==> src/rtl/ram_reader.sv <==
// Frame read sequencer: streams NUMADDR words from a 1-cycle-latency RAM, linear or bit-reversed,
// through a 2-entry skid FIFO onto a valid/ready stream with a last-word flag.
module ram_reader #(
  parameter int unsigned WORDSIZE = 16,
  parameter int unsigned ADDRSIZE = 8,
  parameter int unsigned NUMADDR  = 64,
  parameter bit          BITREV   = 1'b0
) (
  input  logic                clk,
  input  logic                rst,
  input  logic                start,
  output logic                busy,
  output logic                done,
  output logic [ADDRSIZE-1:0] ram_read_addr,
  output logic                ram_rd_en,
  output logic                ram_wr_en,
  output logic                ram_cs,
  input  logic [WORDSIZE-1:0] ram_data_out,
  output logic [WORDSIZE-1:0] m_data,
  output logic                m_valid,
  input  logic                m_ready,
  output logic                m_last
);
  localparam int unsigned AddrW = $clog2(NUMADDR);
  localparam int unsigned CntW  = AddrW + 1;
  localparam logic [CntW-1:0] LastIdx = CntW'(NUMADDR - 1);

  typedef enum logic [1:0] {StIdle, StRead, StDrain} state_e;

  state_e              r_state, w_state_d;
  logic [CntW-1:0]     r_addr_cnt, w_addr_cnt_d;
  logic [CntW-1:0]     r_out_cnt, w_out_cnt_d;
  logic                r_inflight;
  logic                r_done, w_done_d;
  logic [WORDSIZE-1:0] r_mem [2];
  logic                r_wr_ptr, r_rd_ptr;
  logic [1:0]          r_count, w_count_d;
  logic [1:0]          w_occ;
  logic                w_push, w_pop;
  logic [ADDRSIZE-1:0] w_map;

  assign w_push    = r_inflight;
  assign m_valid   = (r_count != 2'd0);
  assign w_pop     = m_valid & m_ready;
  assign m_data    = m_valid ? r_mem[r_rd_ptr] : '0;
  assign m_last    = m_valid & (r_out_cnt == LastIdx);
  assign busy      = (r_state != StIdle);
  assign ram_cs    = busy;
  assign done      = r_done;
  assign ram_wr_en = 1'b0;

  // Occupancy after this cycle's pop; a read may only be issued if its word will have a slot.
  assign w_occ     = r_count + {1'b0, r_inflight} - {1'b0, w_pop};
  assign ram_rd_en = (r_state == StRead) && (w_occ < 2'd2);

  always_comb begin
    w_map = '0;
    for (int i = 0; i < int'(AddrW); i++) begin
      w_map[i] = BITREV ? r_addr_cnt[int'(AddrW) - 1 - i] : r_addr_cnt[i];
    end
  end
  assign ram_read_addr = ram_rd_en ? w_map : '0;

  always_comb begin
    w_state_d    = r_state;
    w_addr_cnt_d = r_addr_cnt;
    w_out_cnt_d  = r_out_cnt;
    w_done_d     = 1'b0;
    w_count_d    = r_count + {1'b0, w_push} - {1'b0, w_pop};
    unique case (r_state)
      StIdle: begin
        // r_done high means this is the done cycle, where a new start is refused.
        if (start && !r_done) begin
          w_state_d    = StRead;
          w_addr_cnt_d = '0;
          w_out_cnt_d  = '0;
        end
      end
      StRead: begin
        if (ram_rd_en) begin
          w_addr_cnt_d = r_addr_cnt + CntW'(1);
          if (r_addr_cnt == LastIdx) w_state_d = StDrain;
        end
      end
      StDrain: begin
        if (w_pop && (r_out_cnt == LastIdx)) begin
          w_state_d = StIdle;
          w_done_d  = 1'b1;
        end
      end
      default: w_state_d = StIdle;
    endcase
    if (w_pop) w_out_cnt_d = r_out_cnt + CntW'(1);
  end

  always_ff @(posedge clk or posedge rst) begin
    if (rst) begin
      r_state    <= StIdle;
      r_addr_cnt <= '0;
      r_out_cnt  <= '0;
      r_inflight <= 1'b0;
      r_done     <= 1'b0;
      r_count    <= 2'd0;
      r_wr_ptr   <= 1'b0;
      r_rd_ptr   <= 1'b0;
      r_mem[0]   <= '0;
      r_mem[1]   <= '0;
    end else begin
      r_state    <= w_state_d;
      r_addr_cnt <= w_addr_cnt_d;
      r_out_cnt  <= w_out_cnt_d;
      r_inflight <= ram_rd_en;
      r_done     <= w_done_d;
      r_count    <= w_count_d;
      if (w_push) begin
        r_mem[r_wr_ptr] <= ram_data_out;
        r_wr_ptr        <= ~r_wr_ptr;
      end
      if (w_pop) r_rd_ptr <= ~r_rd_ptr;
    end
  end

  a_no_full_push: assert property (@(posedge clk) disable iff (rst)
    !(w_push && (r_count == 2'd2)));

endmodule
==> config.mk <==
export PLATFORM = asap7
export DESIGN_NAME = ram_reader
export DESIGN_NICKNAME = d
export VERILOG_FILES = /design/src/rtl/ram_reader.sv
export SDC_FILE = /design/constraint.sdc
export NUM_CORES = 1
export LEC_CHECK = 0
export BUFFER_PORTS_ARGS = -buffer_cell BUFx3_ASAP7_75t_R
export CORE_MARGIN = 1.2
export CORE_UTILIZATION = 45
export CORNER = BC
export DETAILED_ROUTE_END_ITERATION = 12
export PLACE_DENSITY = 0.67
export SLEW_MARGIN = 25
export SYNTH_ARGS = -nofsm -noshare
export SYNTH_HDL_FRONTEND = slang
export SYNTH_SLANG_ARGS = --single-unit
==> constraint.sdc <==
# times in ps, capacitances in fF
create_clock -name clk -period 260 [get_ports clk]
set_input_delay 13 -clock clk [delete_from_list [all_inputs] [get_ports clk]]
set_output_delay 13 -clock clk [all_outputs]
set_load 2 [all_outputs]
==> metrics.md, run 1 <==
| Metric | Value |
|---|---|
| Status | finished, final reports clean |
| Crit path DAT | 225 ps |
| Max_cap viols | 0 |
| CP bufs+invs | 1 |
| Postcts setup bufs | 0 |
| Final setup margin | 21.6 ps |
| CTS Root Cell | BUFx2 |
| CTS tree | done |
| CP delay by family, top | flip-flops |
| RR Startpoint | r_inflight |
| Xor/xnor share of the synthesized area | 0.0114 |
| Largest family of logic cells by synthesized area | simple AND/OR/NAND/NOR gates |
| Syn_area_per_cell | ~0.14 µm² |
| Simple-Gate Fraction of Synth Area | 0.221 |
| Most common cell after layout, fill and taps aside | NAND2x1 |
| CP endpoint kind | output port |
| Compound-Gate Fraction of Synth Area | 0.199 |
| Syn-to-layout area delta | 24.5% |
| Via Count | 2,949 |
| Hold Vio Cnt, Final | 0 |
| DR vias/cell | approximately 6 |
| Critical Path, Cell by Cell | OA21x2 -> AO221x2 -> NAND2x2 -> NOR2x1 -> BUFx3 |
| Fin crit period | about 240 ps |
| Ys Warns | 1 |
| Net count, final | 442 |
| Crit-path slowest cell | DFFASRHQNx1 |
| Hold Path Class | in2reg |
| Setup repair after global routing missed its margin | no |
| Most frequent cells in the layout | NAND2x1, DFFASRHQNx1, TIEHIx1 |
| Worst EP required | between 200 and 250 ps |
| Synth Instances | between 200 and 300 |
| H-tree depth | 2 |
| I/O pin count | between 50 and 60 |
| Tot GR Track Use | 0.0654 |
| Slew Limit Fails | 0 |
| Skew-Pair Late Insertion Delay | between 40 and 50 ps |
| Core area | 90.8 µm² |
| Tcrit/Tclk final | 0.917 |
| First-pass GRT wire length | approximately 1.3 mm |
| Fraction of layout cells with a size suffix above 1 | 0.395 |
| Clock skew | approximately 4.2 ps |
| Total grt overflow | 0 |
| DP Wirelength | a little over 500 µm |
| Place WS | 59.5 ps |
| Die area | ~150 µm² |
| Routability Congestion | 0.520 |
| Final hold slack | ~1.5 ps |
| Multi-input gate area | 18.2 µm² |
| Adder-Cell Fraction of Synth Area | 0 |
| # diodes | 0 |
| Hold Path Origin | start |
| DR iter-0 viols | 88 |
| Synth cell types | 33 |
| Num rows | 35 |
| Routed WL | ~760 µm |
| Reg area | just over 20 µm² |
| Max_slew headroom | 0.529 |
| Drt drc | 0 |
| Fill cells | 506 |
| CTS Buf Count | 5 |
| Final setup fails | 0 |
| DR WL/cell | between 1.5 and 2 µm |
| Worst Setup Path Type | reg2out |
| Post-synth ARST share | 1.00 |
| Fmax | between 4000 and 5000 MHz |
| Seq/Total Area, Yosys | 0.485 |
| Post-route ant nets | 0 |
| Vias in the first global route | between 2k and 3k |
| Drt pass-1 iters | 3 |
| Number of buffers on the longest clock path | 2 |
| Chip Height | about 12 µm |
| Tightest Pin Transition | approximately 150 ps |
| PnR Total Power | ~1900 µW |
| Pwr Density | ~36,000 nW/µm² |
| Setup crit start kind | flip-flop |
| R2R Setup Slk | approximately 53 ps |
| Critical path origin | r_inflight |
| Pin count of the biggest net entering global routing | 55 |
| Port Buffers | 47 |
| Post-CTS Resized | 0 |
| Peak VDD IR | between 8000 and 9000 µV |
| Leak | between 0.02 and 0.03 µW |
| Width of the die | about 12 µm |
| # clock sinks | 54 |
| Starting Density | 0.464 |
| Register bit total from synthesis | 54 |
| CP max FO | 11 |
| Synth Cell Area | 42.2 µm² |
| Reg clk slew, reported paths | approximately 35 ps |
| Setup TNS | 0 ps |
| Ys flop type | DFFASRHQNx1 |
| CP peak stage delay | about 65 ps |
==> synth_stat cells, types with 3 or more instances <==
master,instances,area share
AND2x2,5,0.010
AND3x1,14,0.029
AND4x1,3,0.0073
AO21x1,15,0.031
AO221x2,3,0.011
BUFx2,20,0.035
DFFASRHQNx1,54,0.49
INVx1,33,0.034
NAND2x1,55,0.11
NOR2x1,8,0.017
OA211x2,18,0.050
OA21x2,37,0.090
OAI21x1,3,0.0083
OR3x1,4,0.0083
OR4x1,3,0.0073
==> worst min-delay path, cell delays in order <==
cell    delay (ps)
BUFx3           10
AND4x1          20
AO21x1          17
==> layer usage <==
metal / part of all wire / GRT usage / vias to the layer above / routed length (µm)
M7: 0 / 0 / - / 0
M3: 0.48 / 0.130 / 131 / 360
M2: 0.41 / 0.154 / 1616 / 309
M6: 0 / 0 / 0 / 0
M5: 0.040 / 0.0194 / 0 / 30
M4: 0.075 / 0.0175 / 28 / 57
M1: - / - / 1174 / -
==> final timing paths <==
path	to	cells after the start
setup / recovery	ram_read_addr[4]	5
hold / removal	r_state[0]	3
setup reg to reg	r_addr_cnt[6]	5
hold reg to reg	r_mem[0]	2
max in group asynchronous	r_state[0]	4
min in group asynchronous	r_out_cnt[3]	4
==> metrics by stage <==
step | instances | util | cell area (µm²)
6_report | 493 | 0.578 | 52.5
4_1_cts | 493 | 0.578 | 52.5
2_1_floorplan | 353 | - | 44.6
5_1_grt | 493 | 0.578 | 52.5
3_3_place_gp | 451 | 0.543 | 49.3
3_5_place_dp | 451 | 0.543 | 49.3
==> where the power goes <==
| part | leakage [µW] | internal (µW) | switching, µW |
|---|---|---|---|
| Clock | 0.000516 | 50.5 | 106 |
| Sequential | 0.00634 | 511 | 156 |
| Combinational | 0.0189 | 569 | 483 |
| Total | 0.0258 | 1130 | 744 |
==> sequential cells by signal, indices dropped and copies added, names as in the netlist <==
signal      count
r_wr_ptr        1
r_mem          32
r_addr_cnt      7
r_inflight      1
r_count         2
done            1
r_out_cnt       7
r_state         2
r_rd_ptr        1
==> area by class of cell <==
class                           instances  share of cell area
Timing Repair Buffer                   85               0.133
Multi-Input combinational cell        184               0.346
Sequential cell                        54               0.390
Tap cell                               70              0.0389
Clock inverter                          2             0.00361
Clock buffer                            6              0.0103
Inverter                               35              0.0303
Tie cell                               57              0.0475
==> what timing repair did <==
| item | in CTS | in global routing |
|---|---|---|
| endpoints found under the setup margin | 0 | 0 |
| hold buffers | 34 | 0 |
| hold endpoints to repair | 39 | 0 |
==> logic make-up (layout without fill, tap and decap cells) <==
family / Yosys count / count (layout)
buf+inv: 58 / 128
flops: 54 / 54
xor+xnor: 3 / 3
other cells: 2 / 57
compound gates: 79 / 79
simple gates: 102 / 102
Power figures use the tool's default switching activity.
==> inputs of run 2 (changes only) <==
==> constraint.sdc (replaced) <==
# times in ps, capacitances in fF
create_clock -name clk -period 260 [get_ports clk]
set_input_delay 52 -clock clk [delete_from_list [all_inputs] [get_ports clk]]
set_output_delay 52 -clock clk [all_outputs]
set_load 2 [all_outputs]
==> run 2 against run 1 <==
  * Total power increased by 0.28%
  * Setup slack got worse by 16 ps
  * Register-to-register slack lost 9 ps
  * Wire length shrank 1.8%
  * Sequential cell count unchanged
  * Combinational power rose by 4%
  * Clock skew rose by 0.45 ps
  * Non-clock buffer count decreased by 29
  * Worst hold slack better by 17 ps
  * Sequential power fell by 2%
  * Largest cell class unchanged
==> metrics.md, run 2 (synthesis results as in run 1) <==
| Metric | Value |
|---|---|
| PnR Total Power | 1880 µW (was 1870 µW) |
| Biggest regs | r_mem (32), r_addr_cnt (7), r_out_cnt (7) (unchanged) |
| R2R Setup Slk | 44 ps (was 53 ps) |
| RR Startpoint | r_count[1] (was r_inflight) |
| I/O pin count | 51 (unchanged) |
| Skew-Pair Late Insertion Delay | 43 ps (about the same) |
| Total grt overflow | 0 (unchanged) |
| Reg area | 20.5 µm² (unchanged) |
| Hold Path Class | in2reg (unchanged) |
| Fin crit period | 254 ps (was 238 ps) |
| DR WL/cell | 1.60 µm (was 1.54 µm) |
| CTS Buf Count | 5 (unchanged) |
| Most frequent cells in the layout | NAND2x1, DFFASRHQNx1, TIEHIx1 (unchanged) |
| Tcrit/Tclk final | 0.978 (was 0.917) |
| Max_slew headroom | 0.685 (was 0.529) |
| CTS Root Cell | BUFx2 (unchanged) |
| Fraction of layout cells with a size suffix above 1 | 0.353 (was 0.395) |
| Drt pass-1 iters | 3 (unchanged) |
| Core area | 90.8 µm² (unchanged) |
| Syn-to-layout area delta | 19.9% (was 24.5%) |
| Setup crit start kind | flip-flop (unchanged) |
| Drt drc | 0 (unchanged) |
| Reg with most FFs | r_mem (unchanged) |
| Chip Height | 12.1 µm (unchanged) |
| Net count, final | 413 (was 442) |
| Leak | 0.0248 µW (was 0.0258 µW) |
| Slew Limit Fails | 0 (unchanged) |
| Tightest Pin Transition | 101 ps (was 151 ps) |
| Pwr Density | 37,200 nW/µm² (was 35,700 nW/µm²) |
| Num rows | 35 (unchanged) |
| Hold Vio Cnt, Final | 0 (unchanged) |
| H-tree depth | 2 (unchanged) |
| First-pass GRT wire length | 1.27 mm (was 1.30 mm) |
| Max reg flops | 32 (unchanged) |
| # diodes | 0 (unchanged) |
| Multi-input gate area | 18.3 µm² (was 18.2 µm²) |
| Setup repair after global routing missed its margin | yes (was no) |
| Port Buffers | 47 (unchanged) |
| Width of the die | 12.1 µm (unchanged) |
| Hold Path Origin | ram_data_out[10] (was start) |
| Crit path DAT | 202 ps (was 225 ps) |
| Post-route ant nets | 0 (unchanged) |
| Via Count | 2,872 (was 2,949) |
| Die area | 146 µm² (unchanged) |
| DR vias/cell | 6.19 (was 5.98) |
| Fmax | 3930 MHz (was 4190 MHz) |
| CTS tree | done (unchanged) |
| Status | finished, final reports clean (unchanged) |
| Worst EP required | 208 ps (was 247 ps) |
| Worst Setup Path Type | reg2out (unchanged) |
| CP endpoint kind | output port (unchanged) |
| Routed WL | 743 µm (was 757 µm) |
| DP Wirelength | 509 µm (was 511 µm) |
| CP max FO | 6 (was 11) |
| Routability Congestion | 0.538 (was 0.520) |
| Max_cap viols | 0 (unchanged) |
| Hold Crit Endpoint | r_mem[10] (was r_state[0]) |
| Pin count of the biggest net entering global routing | 41 (was 55) |
| RR Endpoint | r_addr_cnt[6] (unchanged) |
| Peak VDD IR | 8710 µV (was 8790 µV) |
| Final hold slack | 18.2 ps (was 1.48 ps) |
| DR iter-0 viols | 72 (was 88) |
| Clock skew | 4.70 ps (was 4.25 ps) |
| WHS Path Cells | 2 (was 3) |
| Tot GR Track Use | 0.0637 (was 0.0654) |
| Final setup fails | 0 (unchanged) |
| Starting Density | 0.464 (unchanged) |
| Fill cells | 511 (was 506) |
| FF-to-FF path depth | 7 (was 5) |
| Number of buffers on the longest clock path | 2 (unchanged) |
| Reg clk slew, reported paths | 37 ps (was 35 ps) |
| Vias in the first global route | 2,798 (was 2,912) |
| # clock sinks | 54 (unchanged) |
run 2: cell count changes in the layout (fill, tap and decap cells not counted), sizes merged:
| cell | delta |
|---|---|
| BUF | -29 |
run 2: cell type report:
| class | instances | share of cell area |
|---|---|---|
| clock inverters | 2 | 0.00317 |
| clock buffers | 6 | 0.00865 |
| repair buffers | 56 | 0.101 |
| multi-input cells | 184 | 0.361 |
| tie cells | 57 | 0.0493 |
| well taps | 70 | 0.0404 |
| flip-flops and latches | 54 | 0.405 |
| inverters | 35 | 0.0314 |
run 2: worst max-delay path, cell delays in order, from the launching register on:
cell	delay, ps
DFFASRHQNx1	63
OA21x2	21
AO221x2	32
BUFx6f	17
AND3x1	12
BUFx3	14
run 2: per-layer routing:
layer | GRT usage | vias up | routed length, µm
M2 | 0.150 | 1608 | 311
M4 | 0.0202 | 27 | 54
M6 | 0 | 0 | 0
M7 | 0 | - | 0
M3 | 0.124 | 121 | 351
M5 | 0.0175 | 0 | 27
M1 | - | 1116 | -
run 2: worst max-delay path by stage:
stage,startpoint,to,cells after the start
3_3_place_gp,r_inflight,ram_read_addr[2],5
2_1_floorplan,m_ready,ram_read_addr[2],6
6_report,r_count[1],ram_read_addr[1],5
4_1_cts,r_count[0],ram_read_addr[2],5
3_5_place_dp,r_inflight,ram_read_addr[2],5
5_1_grt,r_count[1],ram_read_addr[1],5
run 2: metrics by stage:
step | util | cell area (µm²) | instances | setup slack [ps] | setup TNS (ps)
after detailed placement | 0.543 | 49.3 | 450 | 36.7 | 0
after global placement | 0.543 | 49.3 | 450 | 39.0 | 0
after floorplan | - | 44.6 | 353 | 58.8 | 0
after CTS | 0.555 | 50.4 | 462 | 1.54 | 0
after global routing | 0.557 | 50.6 | 464 | -1.53 | -5.61
final | 0.557 | 50.6 | 464 | 5.68 | 0
run 2: power breakdown:
| part | internal [µW] | total (µW) | leakage (µW) | switching (µW) |
|---|---|---|---|---|
| clock | 36.4 | 137 | 0.000375 | 100 |
| combinational | 588 | 1090 | 0.0181 | 503 |
| sequential | 511 | 653 | 0.00634 | 142 |
run 2: repair_timing:
action | in CTS | in global routing
endpoints found under the setup margin | 20 | 7
pin swaps | 0 | 1
hold buffers | 0 | 0
resized for setup | 1 | 0
setup buffers | 4 | 2
==> inputs of run 3 (changes only) <==
- BUFFER_PORTS_ARGS: -buffer_cell BUFx3_ASAP7_75t_R -> not set
- DONT_BUFFER_PORTS: not set -> 1
- PLACE_DENSITY: 0.67 -> not set
- SKIP_LAST_GASP: not set -> 1
==> run 3 against run 2 <==
  * Register-to-register slack better by 10 ps
  * Count of clock-buffer cells in the layout unchanged
  * Setup slack better by 4.8 ps
  * Global-route usage down 0.36 points
  * Clock power down 6%
  * Sequential share of layout area up 4.1 points
  * Wire length down 4.0%
  * Critical path type unchanged
==> metrics.md, run 3 (synthesis results as in run 1) <==
| Metric | Value |
|---|---|
| Reg clk slew, reported paths | 34 ps (was 37 ps) |
| Post-route ant nets | 0 (unchanged) |
| Core area | 90.8 µm² (unchanged) |
| Clock skew | 4.02 ps (was 4.70 ps) |
| M3 GRT Util | 0.112 (was 0.124) |
| H-tree depth | 2 (unchanged) |
| Hold Path Class | in2reg (unchanged) |
| Grt peak-use layer | M2 (unchanged) |
| Post-CTS Resized | 0 (was 1) |
| CTS Root Cell | BUFx2 (unchanged) |
| PnR Total Power | 1670 µW (was 1880 µW) |
| Routed WL | 713 µm (was 743 µm) |
| Tcrit/Tclk final | 0.960 (was 0.978) |
| Slew Limit Fails | 0 (unchanged) |
| # clock sinks | 54 (unchanged) |
| Sw Ratio | 0.415 (was 0.396) |
| Crit-path slowest cell | DFFASRHQNx1 (unchanged) |
| Clock share of power | 0.077 (was 0.073) |
| CP endpoint kind | output port (unchanged) |
| Drt drc | 0 (unchanged) |
| CTS tree | done (unchanged) |
| Num rows | 35 (unchanged) |
| Biggest regs | r_mem (32), r_addr_cnt (7), r_out_cnt (7) (unchanged) |
| # diodes | 0 (unchanged) |
| Setup TNS | 0 ps (unchanged) |
| Width of the die | 12.1 µm (unchanged) |
| Die area | 146 µm² (unchanged) |
| Reg with most FFs | r_mem (unchanged) |
| DR WL/cell | 1.73 µm (was 1.60 µm) |
| Place WS | 48.0 ps (was 36.7 ps) |
| Final setup fails | 0 (unchanged) |
| DP Wirelength | 497 µm (was 509 µm) |
| Total grt overflow | 0 (unchanged) |
| Net count, final | 363 (was 413) |
| Max_cap viols | 0 (unchanged) |
| Tightest Pin Transition | 120 ps (was 101 ps) |
| Sequential share of power | 0.393 (was 0.347) |
| Skew-Pair Late Insertion Delay | 42 ps (was 43 ps) |
| DR iter-0 viols | 72 (unchanged) |
| Fraction of layout cells with a size suffix above 1 | 0.254 (was 0.353) |
| Reg area | 20.5 µm² (unchanged) |
| Drt pass-1 iters | 2 (was 3) |
| CP peak stage delay | 58 ps (was 63 ps) |
| Worst Setup Path Type | reg2out (unchanged) |
| CP max FO | 11 (was 6) |
| Fill cells | 486 (was 511) |
| Most frequent cells in the layout | NAND2x1, DFFASRHQNx1, TIEHIx1 (unchanged) |
| Fmax | 4010 MHz (was 3930 MHz) |
| Setup crit start kind | flip-flop (unchanged) |
| Crit path DAT | 198 ps (was 202 ps) |
| Comb pwr share | 0.530 (was 0.580) |
| Vias in the first global route | 2,395 (was 2,798) |
| Routability Congestion | 0.510 (was 0.538) |
| Peak VDD IR | 7440 µV (was 8710 µV) |
| Switching pwr | 694 µW (was 745 µW) |
| Setup repair after global routing missed its margin | no (was yes) |
| Starting Density | 0.464 (unchanged) |
| Int Power | 979 µW (was 1130 µW) |
| I/O pin count | 51 (unchanged) |
| Final setup margin | 10.4 ps (was 5.68 ps) |
| DR vias/cell | 6.38 (was 6.19) |
| Leak | 0.0209 µW (was 0.0248 µW) |
| Max reg flops | 32 (unchanged) |
| First-pass GRT wire length | 1.16 mm (was 1.27 mm) |
| Worst EP required | 208 ps (about the same) |
| CP delay by family, top | compound AO/OA/AOI/OAI gates (was flip-flops) |
| Max_slew headroom | 0.624 (was 0.685) |
| Critical Path, Cell by Cell | OA21x2 -> AO221x2 -> NAND2x2 -> NOR2x1 (was OA21x2 -> AO221x2 -> BUFx6f -> AND3x1 -> BUFx3) |
| CP bufs+invs | 0 (was 2) |
| Pwr Density | 36,400 nW/µm² (was 37,200 nW/µm²) |
| Syn-to-layout area delta | 8.95% (was 19.9%) |
| Hold Vio Cnt, Final | 0 (unchanged) |
| Tot GR Track Use | 0.0601 (was 0.0637) |
| Multi-input gate area | 18.2 µm² (was 18.3 µm²) |
| Post-CTS Hold Buffers | 0 (unchanged) |
| Chip Height | 12.1 µm (unchanged) |
| Most common cell after layout, fill and taps aside | NAND2x1 |
| Status | finished, final reports clean (unchanged) |
| GR Layer Usage M4 | 0.0239 (was 0.0202) |
| Fin crit period | 250 ps (was 254 ps) |
| Pin count of the biggest net entering global routing | 37 (was 41) |
| Number of buffers on the longest clock path | 2 (unchanged) |
| Via Count | 2,636 (was 2,872) |
| M2 GRT Util | 0.141 (was 0.150) |
| CTS Buf Count | 5 (unchanged) |
| Port Buffers | 0 (was 47) |
[run 3: changes by cell type in the layout (fill, tap and decap cells not counted), sizes merged]
cell  change
INV       -1
BUF      -50
[run 3: per-layer routing]
metal | routed length [µm] | part of all wire
M2 | 285 | 0.40
M3 | 332 | 0.47
M4 | 60 | 0.084
M5 | 34 | 0.048
M6 | 0 | 0
M7 | 0 | 0
[run 3: stage by stage]
step	cell area (µm²)	utilization	std cells	hold WS, ps
after CTS	46.0	0.506	413	7.40
after global routing	46.0	0.506	413	5.55
after global placement	45.3	0.499	405	47.9
final	46.0	0.506	413	8.51
after detailed placement	45.3	0.499	405	47.7
after floorplan	44.6	-	353	46.9
[run 3: power by group through the flow]
stage,clock [µW],sequential [µW],combinational [µW]
after CTS,134,659,896
after global routing,142,669,935
after floorplan,0,641,871
after global placement,0,670,881
final,129,658,887
after detailed placement,0,671,885
[run 3: worst paths after layout]
| path | start | depth (start not counted) | endpoint | slack [ps] |
|---|---|---|---|---|
| worst max-delay path | r_count[0] | 4 | ram_read_addr[4] | 10 |
| worst min-delay path | ram_data_out[8] | 1 | r_mem[8] | 9 |
| worst max register to register | r_count[0] | 4 | done | 54 |
| worst min register to register | r_mem[12] | 2 | r_mem[12] | 49 |
| max in group asynchronous | rst | 2 | r_mem[12] | 169 |
| min in group asynchronous | rst | 1 | r_mem[0] | 21 |
[run 3: final cells by class]
class,count,share of cell area
repair buffers,6,0.0140
well taps,70,0.0444
flip-flops and latches,54,0.445
clock buffers,6,0.00952
inverters,35,0.0346
tie cells,57,0.0543
clock inverters,1,0.00190
multi-input cells,184,0.396
[run 3: timing repair]
item                                    4_1_cts  5_1_grt
setup buffers                                 1        0
pin swaps                                     0        1
endpoints found under the setup margin        2        1
